<file path="src/rtl/video_timing_paddle.sv">
// video_timing_paddle: pixel-clock divider, parametrised VGA/HDMI raster timing and player paddle.
// Optional macro PADDLE_ACCEL_EN: paddle step doubles after 8 consecutive same-direction frames.
module video_timing_paddle #(
  parameter int          CLK_DIV   = 2,
  parameter int          H_ACTIVE  = 640,
  parameter int          H_FP      = 16,
  parameter int          H_SYNC    = 96,
  parameter int          H_BP      = 48,
  parameter int          V_ACTIVE  = 480,
  parameter int          V_FP      = 10,
  parameter int          V_SYNC    = 2,
  parameter int          V_BP      = 33,
  parameter logic        HS_POL    = 1'b0,
  parameter logic        VS_POL    = 1'b0,
  parameter int          PAD_W     = 64,
  parameter int          PAD_H     = 16,
  parameter int          PAD_STEP  = 4,
  parameter logic [23:0] PAD_COLOR = 24'hFFFFFF,
  parameter logic [23:0] BG_COLOR  = 24'h000000
) (
  input  logic        clk,
  input  logic        reset_n,
  input  logic        restart,
  input  logic        to_left,
  input  logic        to_right,
  output logic        pix_ce,
  output logic        hdmi_hs,
  output logic        hdmi_vs,
  output logic        hdmi_de,
  output logic [23:0] hdmi_data,
  output logic [11:0] pix_x,
  output logic [11:0] pix_y,
  output logic        frame_start,
  output logic [11:0] pad_x
);

  localparam int H_TOTAL = H_SYNC + H_BP + H_ACTIVE + H_FP;
  localparam int V_TOTAL = V_SYNC + V_BP + V_ACTIVE + V_FP;
  localparam int H_START = H_SYNC + H_BP;
  localparam int V_START = V_SYNC + V_BP;
  localparam int DIV_W   = (CLK_DIV > 1) ? $clog2(CLK_DIV) : 1;
  localparam logic [DIV_W-1:0] DIV_LAST = DIV_W'(CLK_DIV - 1);
  localparam logic [11:0] PAD_INIT = 12'((H_ACTIVE - PAD_W) / 2);
  localparam logic [11:0] PAD_MAX  = 12'(H_ACTIVE - PAD_W);

  logic [DIV_W-1:0]   div_r, div_next_s;
  logic [11:0]        h_cnt_r, v_cnt_r, h_next_s, v_next_s;
  logic               left_meta_r, left_sync_r, right_meta_r, right_sync_r;
  logic               frame_tick_s, move_left_s, move_right_s;
  logic               de_s, pad_hit_s;
  logic [11:0]        x_s, y_s;
  logic signed [12:0] step_s, pad_cur_s, pad_try_s;
  logic [11:0]        pad_next_s;

  // Divider and raster counter next-state
  always_comb begin
    div_next_s = (div_r == DIV_LAST) ? {DIV_W{1'b0}} : div_r + DIV_W'(1);
    h_next_s   = (h_cnt_r == 12'(H_TOTAL - 1)) ? 12'd0 : h_cnt_r + 12'd1;
    if (h_cnt_r == 12'(H_TOTAL - 1)) begin
      v_next_s = (v_cnt_r == 12'(V_TOTAL - 1)) ? 12'd0 : v_cnt_r + 12'd1;
    end else begin
      v_next_s = v_cnt_r;
    end
  end

  // Timing decode of the counter value presented this pixel
  always_comb begin
    de_s = (h_cnt_r >= 12'(H_START)) && (h_cnt_r < 12'(H_START + H_ACTIVE)) &&
           (v_cnt_r >= 12'(V_START)) && (v_cnt_r < 12'(V_START + V_ACTIVE));
    x_s  = h_cnt_r - 12'(H_START);
    y_s  = v_cnt_r - 12'(V_START);
    if (de_s) begin
      pad_hit_s = ({1'b0, x_s} >= {1'b0, pad_x}) &&
                  ({1'b0, x_s} < ({1'b0, pad_x} + 13'(PAD_W))) &&
                  (y_s >= 12'(V_ACTIVE - PAD_H));
    end else begin
      pad_hit_s = 1'b0;
    end
  end

  // Pixel divider; pix_ce is registered so it is high exactly while div_r == CLK_DIV-1
  always_ff @(posedge clk or negedge reset_n) begin
    if (!reset_n) begin
      div_r  <= {DIV_W{1'b0}};
      pix_ce <= 1'b0;
    end else if (restart) begin
      div_r  <= {DIV_W{1'b0}};
      pix_ce <= 1'b0;
    end else begin
      div_r  <= div_next_s;
      pix_ce <= (div_next_s == DIV_LAST);
    end
  end

  // Raster counters and registered video outputs, advanced once per pixel
  always_ff @(posedge clk or negedge reset_n) begin
    if (!reset_n) begin
      h_cnt_r     <= 12'd0;
      v_cnt_r     <= 12'd0;
      hdmi_hs     <= ~HS_POL;
      hdmi_vs     <= ~VS_POL;
      hdmi_de     <= 1'b0;
      hdmi_data   <= 24'd0;
      pix_x       <= 12'd0;
      pix_y       <= 12'd0;
      frame_start <= 1'b0;
    end else if (restart) begin
      h_cnt_r     <= 12'd0;
      v_cnt_r     <= 12'd0;
      hdmi_hs     <= ~HS_POL;
      hdmi_vs     <= ~VS_POL;
      hdmi_de     <= 1'b0;
      hdmi_data   <= 24'd0;
      pix_x       <= 12'd0;
      pix_y       <= 12'd0;
      frame_start <= 1'b0;
    end else if (pix_ce) begin
      h_cnt_r     <= h_next_s;
      v_cnt_r     <= v_next_s;
      hdmi_hs     <= (h_cnt_r < 12'(H_SYNC)) ? HS_POL : ~HS_POL;
      hdmi_vs     <= (v_cnt_r < 12'(V_SYNC)) ? VS_POL : ~VS_POL;
      hdmi_de     <= de_s;
      hdmi_data   <= de_s ? (pad_hit_s ? PAD_COLOR : BG_COLOR) : 24'd0;
      pix_x       <= de_s ? x_s : 12'd0;
      pix_y       <= de_s ? y_s : 12'd0;
      frame_start <= (h_cnt_r == 12'd0) && (v_cnt_r == 12'd0);
    end else begin
      h_cnt_r     <= h_cnt_r;
      v_cnt_r     <= v_cnt_r;
    end
  end

  // Two-flop synchronisers for the asynchronous buttons
  always_ff @(posedge clk or negedge reset_n) begin
    if (!reset_n) begin
      left_meta_r  <= 1'b0;
      left_sync_r  <= 1'b0;
      right_meta_r <= 1'b0;
      right_sync_r <= 1'b0;
    end else if (restart) begin
      left_meta_r  <= 1'b0;
      left_sync_r  <= 1'b0;
      right_meta_r <= 1'b0;
      right_sync_r <= 1'b0;
    end else begin
      left_meta_r  <= to_left;
      left_sync_r  <= left_meta_r;
      right_meta_r <= to_right;
      right_sync_r <= right_meta_r;
    end
  end

  assign frame_tick_s = pix_ce && (h_cnt_r == 12'd0) && (v_cnt_r == 12'd0);
  assign move_left_s  = left_sync_r && !right_sync_r;
  assign move_right_s = right_sync_r && !left_sync_r;

`ifdef PADDLE_ACCEL_EN
  logic [3:0] run_r;
  logic       run_right_r;

  // Step doubles once the same-direction run has saturated
  always_comb begin
    if (run_r == 4'd8) begin
      step_s = 13'(2 * PAD_STEP);
    end else begin
      step_s = 13'(PAD_STEP);
    end
  end

  // Consecutive same-direction frame counter; a reversal starts a fresh run
  always_ff @(posedge clk or negedge reset_n) begin
    if (!reset_n) begin
      run_r       <= 4'd0;
      run_right_r <= 1'b0;
    end else if (restart) begin
      run_r       <= 4'd0;
      run_right_r <= 1'b0;
    end else if (frame_tick_s) begin
      if (move_left_s || move_right_s) begin
        if ((run_r != 4'd0) && (run_right_r == move_right_s)) begin
          run_r <= (run_r == 4'd8) ? 4'd8 : run_r + 4'd1;
        end else begin
          run_r <= 4'd1;
        end
        run_right_r <= move_right_s;
      end else begin
        run_r <= 4'd0;
      end
    end else begin
      run_r <= run_r;
    end
  end
`else
  assign step_s = 13'(PAD_STEP);
`endif

  // Clamped paddle move; signed 13-bit so a left step never wraps below zero
  always_comb begin
    pad_cur_s  = $signed({1'b0, pad_x});
    pad_try_s  = pad_cur_s;
    pad_next_s = pad_x;
    if (move_left_s) begin
      pad_try_s  = pad_cur_s - step_s;
      pad_next_s = (pad_try_s < 13'sd0) ? 12'd0 : pad_try_s[11:0];
    end else if (move_right_s) begin
      pad_try_s  = pad_cur_s + step_s;
      pad_next_s = (pad_try_s > $signed({1'b0, PAD_MAX})) ? PAD_MAX : pad_try_s[11:0];
    end else begin
      pad_next_s = pad_x;
    end
  end

  // Paddle position only changes at the frame-start pixel
  always_ff @(posedge clk or negedge reset_n) begin
    if (!reset_n) begin
      pad_x <= PAD_INIT;
    end else if (restart) begin
      pad_x <= PAD_INIT;
    end else if (frame_tick_s) begin
      pad_x <= pad_next_s;
    end else begin
      pad_x <= pad_x;
    end
  end

endmodule

</file>
<file path="config.mk">
export PLATFORM = asap7
export DESIGN_NAME = video_timing_paddle
export DESIGN_NICKNAME = d
export VERILOG_FILES = /design/src/rtl/video_timing_paddle.sv
export SDC_FILE = /design/constraint.sdc
export NUM_CORES = 1
export LEC_CHECK = 0
export ABC_AREA = 1
export BUFFER_PORTS_ARGS = -buffer_cell BUFx2_ASAP7_75t_R
export CORE_ASPECT_RATIO = 0.9
export CORE_MARGIN = 1
export CORE_UTILIZATION = 40
export CORNER = TC
export DETAILED_ROUTE_END_ITERATION = 10
export PLACE_DENSITY_LB_ADDON = 0.08
export SLEW_MARGIN = 5
export SYNTH_ARGS = -nofsm -noshare
export SYNTH_HDL_FRONTEND = slang
export SYNTH_SLANG_ARGS = --single-unit
</file>
<file path="constraint.sdc">
# times in ps, capacitances in fF
create_clock -name clk -period 352 [get_ports clk]
set_input_delay 35.2 -clock clk [delete_from_list [all_inputs] [get_ports clk]]
set_output_delay 35.2 -clock clk [all_outputs]
set_load 2 [all_outputs]
</file>
Word level (Yosys, flattened, before mapping)
Cells that the tools add are included.
{"block": "classes", "add_sub_neg": 8, "order_cmp": 11, "eq_ne": 2, "n_mux": 40, "n_reduce_logical": 20}
{"op": "$mux 12", "n": 19}
{"op": "$mux 24", "n": 4}
{"op": "$add 12x1->12 const B", "n": 2}
{"op": "$eq 12x10->1 const B", "n": 2}
{"op": "$logic_not 12->1", "n": 2}
{"op": "$lt 12x10->1 const B", "n": 2}
{"op": "$mux 1", "n": 17}
{"op": "$add 12x3->13 const B", "n": 1}
{"op": "$add 12x7->13 const B", "n": 1}
{"op": "$gt 13x11->1 const B", "n": 1}
{"op": "$lt 12x13->1", "n": 1}
{"op": "$lt 13x1->1 const B", "n": 1}
{"op": "$sub 12x3->13 const B", "n": 1}
{"op": "$ge 12x12->1", "n": 1}
{"op": "$ge 12x6->1 const B", "n": 1}
{"op": "$ge 12x8->1 const B", "n": 1}
{"op": "$ge 12x9->1 const B", "n": 1}
{"op": "$lt 12x2->1 const B", "n": 1}
{"op": "$lt 12x7->1 const B", "n": 1}
{"op": "$sub 12x6->12 const B", "n": 1}
{"op": "$sub 12x8->12 const B", "n": 1}
{"op": "$logic_and 1x1->1", "n": 10}
{"op": "$reduce_bool 2->1", "n": 3}
{"op": "$reduce_and 2->1", "n": 2}
{"op": "other kinds (3)", "n": 4}
{"block": "word_totals", "ff_bits": 93, "inputBits": 5, "output_inout_bits": 65}

Longest topological paths before layout
{"block": "logic_depth", "ltp_word": 9, "ltp_mapped": 12, "ltp_nobuf": 11}

Worst setup path before layout
Ideal clock, no wire load.
{"block": "synth_path", "path_kind": "reg-to-reg", "startpoint": "register v_cnt_r[0]", "endpoint": "register v_cnt_r[9]", "arrival_ps": 292.7, "required_time_ps": 328.3, "path_slack_ps": 35.6, "stages_incl_launch_ff": 12, "cell_sequence": "DFFASRHQNx1 NOR2x1 AND2x2 NAND2x1 NOR2x2 NAND2x2 NOR2x2 NAND2x2 NOR2x1 XOR2x2 NAND2x1 OAI21x1"}
{"block": "synth_via", "elab_chain_cells": 5}
{"element": "from (decl)", "line": "47", "text": "logic [11:0] h_cnt_r, v_cnt_r, h_next_s, v_next_s;"}
{"element": "from (signal assigned)", "line": "119", "text": "v_cnt_r <= v_next_s;"}
{"element": "from (signal assigned)", "line": "129", "text": "v_cnt_r <= v_cnt_r;"}
{"element": "$add 12x1->12 or $eq 12x10->1 (tied branches)", "line": "60", "text": "v_next_s = (v_cnt_r == 12'(V_TOTAL - 1)) ? 12'd0 : v_cnt_r + 12'd1;"}
{"element": "$mux 12 *", "line": "60"}
{"element": "$mux 12 *", "line": "59", "text": "if (h_cnt_r == 12'(H_TOTAL - 1)) begin"}
{"element": "$mux 12 *", "line": "117", "text": "end else if (pix_ce) begin"}
{"element": "$mux 12 *", "line": "107", "text": "end else if (restart) begin"}
Every way passes the cells marked *; elsewhere a longest branch is shown, timed or not. The select of a mux whose other input is x is not followed.
A chain may end at the register's enable or synchronous reset.

Worst setup path after layout
{"block": "layout_path", "startpoint": "register v_cnt_r[1]", "endpoint": "register v_cnt_r[9]"}
Same word-level chain as after synthesis.

==> results.md <==
- Area Overhead vs Synth: 15.5%
- Max Fclk: 3.08 GHz
- Internal: 0.301 mW
- H-tree levels: 3
- Crit-path slowest cell: DFFASRHQNx1
- Status: finished clean
- Least-Margin Pin Slew: 162 ps
- Critical Path Start Type: flop
- Placed cells: 728
- Antenna viol nets, final: 0
- Die Height: 14.4 um
- CP Buf/Inv Count: 0
- Post-CTS setup buffer count: 0
- Worst-path clk slew: 22 ps
- Syn Inst Count: 527
- CP cell instances: NOR2x1, AND2x2, NAND2x1, NOR2x2, NAND2x2, NOR2x2, NAND2x2, NOR2x1, XOR2x2, NAND2x1, OAI21x1
- Worst EP required: 398 ps
- Reg2Reg Setup Slack: 27 ps
- Cell Pwr Density: 6520 mW/mm2
- Final setup vio count: 0
- CP peak stage delay: 77 ps
- M2 Usage GRT: 0.210
- Final Hold Viols: 0
- RSZ-0062 raised after global routing: false
- Vias per inst: 6.49
- Most frequent cells in the layout: INVx1, BUFx2, DFFASRHQNx1, TIEHIx1, NOR2x1
- TritonRoute pass-1 iters: 4
- Min-delay src: to_left
- Detailed-route via count: 4846
- Cts bufs inserted: 9
- PostCTS Resize Cnt: 0
- Most common cell after layout, fill and taps aside: INVx1
- R2r endpoint: v_cnt_r[9]
- Root Buffer: BUFx4
- Skew-Pair Late Insertion Delay: 64 ps
- Hold EP: left_meta_r
- Post-synth top flop: DFFASRHQNx1
- Worst vdd ir: 1.78 mV
- Total GRT Usage: 0.0824
- Synth warn: 1
- Clock buffer depth: 2
- WL per Instance: 1.98 um
- I/O Buffers: 62
- P_leak: 62.8 nW
- Gate power share: 0.383
- Core area: 166 um2
- CTS tree: built
- Share of post-route cells with drive strength above 1: 0.326
- Setup crit end kind: flop
- First-pass GRT wire length: 2360 um
- Worst hold path type: input port to flop
- Reg2reg path depth: 11
- Drt total wl: 1480 um
- Setup TNS: 0 ps
- Initial core utilization: 0.409
- Seq pwr share: 0.306
- Sequential fraction of the synthesis area: 0.352
- Routing usage on M3: 0.149
- Synth Area per Inst: 0.129 um2
- Post-synthesis async set-or-reset flop share: 1.00
- Tot Pwr: 0.511 mW
- Clk sinks: 63
- Sw frac: 0.412
- Skew final: 4.41 ps
- Synth cell types: 41
- Arrival time at the worst endpoint: 371 ps
- GRT busiest layer: M2
- Grt ovf: 0
- Reg2Reg Launch Point: v_cnt_r[1]
- Final HPWL DP: 1160 um
- Drt drc: 0
- Clk pwr share: 0.311
- Largest net degree at the start of global routing: 32
- Max Cap Violations: 0
- # IOs: 70
- Fin crit period: 325 ps
- Row Count: 45
- Switching pwr: 0.210 mW
- Chip Width: 15.7 um
- Final net count: 657
- Crit Path Max Fanout: 5
- CP Class: flop to flop
- Max-slew violation count: 0
- Starting DRT DRC Count: 85
- Cell count of the worst hold path: 3
- DIE AREA: 226 um2
- Slew headroom: 0.495
- Post-synthesis instance area: 67.8 um2
- GPL Wtd Cong: 0.560
- Final cell count without fillers: 747
- Yosys reg bits: 63
- Antenna Cells: 0
- Number of global-route vias before repair: 4497
- GR M4 Demand/Resource: 0.0240
- CP top delay family: simple AND/OR/NAND/NOR gates
- Final period util: 0.924
## power groups by stage
stage | Sequential (mW) | Combinational (mW) | Clock (mW)
after floorplan | 0.158 | 0.165 | 0
after global placement | 0.160 | 0.195 | 0
after detailed placement | 0.161 | 0.195 | 0
after CTS | 0.157 | 0.197 | 0.163
after global routing | 0.157 | 0.206 | 0.170
final | 0.156 | 0.196 | 0.159
## worst reg2reg max path, stage delays in order, from the launching register on
cell and delay (ps):
DFFASRHQNx1 77, NOR2x1 16, AND2x2 25, NAND2x1 23, NOR2x2 22, NAND2x2 22
NOR2x2 23, NAND2x2 20, NOR2x1 19, XOR2x2 39, NAND2x1 9, OAI21x1 12
## metal layers
| layer | vias up | wire, um |
|---|---|---|
| M5 | 0 | 33 |
| M3 | 240 | 662 |
| M2 | 2711 | 658 |
| M1 | 1856 | - |
| M6 | 0 | 0 |
| M4 | 39 | 122 |
| M7 | - | 0 |
## worst max path at each step
stage	slack, ps	cells past startpoint	to	start
final	27	11	v_cnt_r[9]	v_cnt_r[1]
after global routing	15	11	v_cnt_r[9]	v_cnt_r[1]
after CTS	27	11	v_cnt_r[9]	v_cnt_r[1]
after detailed placement	23	11	v_cnt_r[9]	v_cnt_r[1]
after global placement	28	11	v_cnt_r[9]	v_cnt_r[1]
after floorplan	36	11	v_cnt_r[9]	v_cnt_r[0]
## Yosys cell counts (10+ instances only)
cell | number | area (um2)
AOI21x1 | 27 | 3.15
XOR2x2 | 18 | 2.89
AND2x2 | 31 | 2.71
AND3x1 | 16 | 1.40
INVx2 | 10 | 0.583
NAND2x1 | 43 | 3.76
BUFx2 | 37 | 2.70
OA21x2 | 16 | 1.63
DFFASRHQNx1 | 63 | 23.9
INVx1 | 70 | 3.06
NOR2x1 | 52 | 4.55
AO32x1 | 15 | 1.75
AO21x1 | 22 | 1.92
OAI21x1 | 22 | 2.57
## repair_timing
| item | 4_1_cts | 5_1_grt |
|---|---|---|
| endpoints found under the setup margin | 0 | 0 |
| hold endpoints to repair | 15 | 0 |
| hold buffers | 3 | 0 |
## state kept, by name (all words and copies together), names as in the netlist
register	flops
h_cnt_r	12
v_cnt_r	12
pad_x	10
pix_x	10
pix_y	9
div_r	1
frame_start	1
hdmi_data	1
hdmi_de	1
hdmi_hs	1
hdmi_vs	1
left_meta_r	1
left_sync_r	1
right_meta_r	1
right_sync_r	1
## final cells by class
type	count	area [um2]
clock buffers	12	1.37
clock inverters	4	0.335
fillers	900	87.6
inverters	83	3.88
multi-input cells	331	35.9
flip-flops and latches	63	23.9
well taps	90	2.62
tie cells	70	3.06
repair buffers	94	7.33
## logic make-up (layout without fill, tap and decap cells)
logic type	Yosys count	in the layout	share of synthesized area
DFF	63	63	0.352
buffers and inverters	131	193	0.118
and+or+nand+nor	191	191	0.280
xor gates and xnor gates	20	20	0.0475
other	2	70	0.00129
AOI/OAI and AO/OA	120	120	0.201
## metrics by stage
step,hold slack (ps),area [um2],utilization,setup WS [ps]
after CTS,2.96,78.4,0.472,27.2
final,5.12,78.4,0.472,26.9
after detailed placement,49.9,76.4,0.461,23.3
after floorplan,8.53,70.8,-,35.6
after global placement,49.7,76.4,0.461,27.8
after global routing,0.612,78.4,0.472,15.4
(Power assumes the default switching activity.)
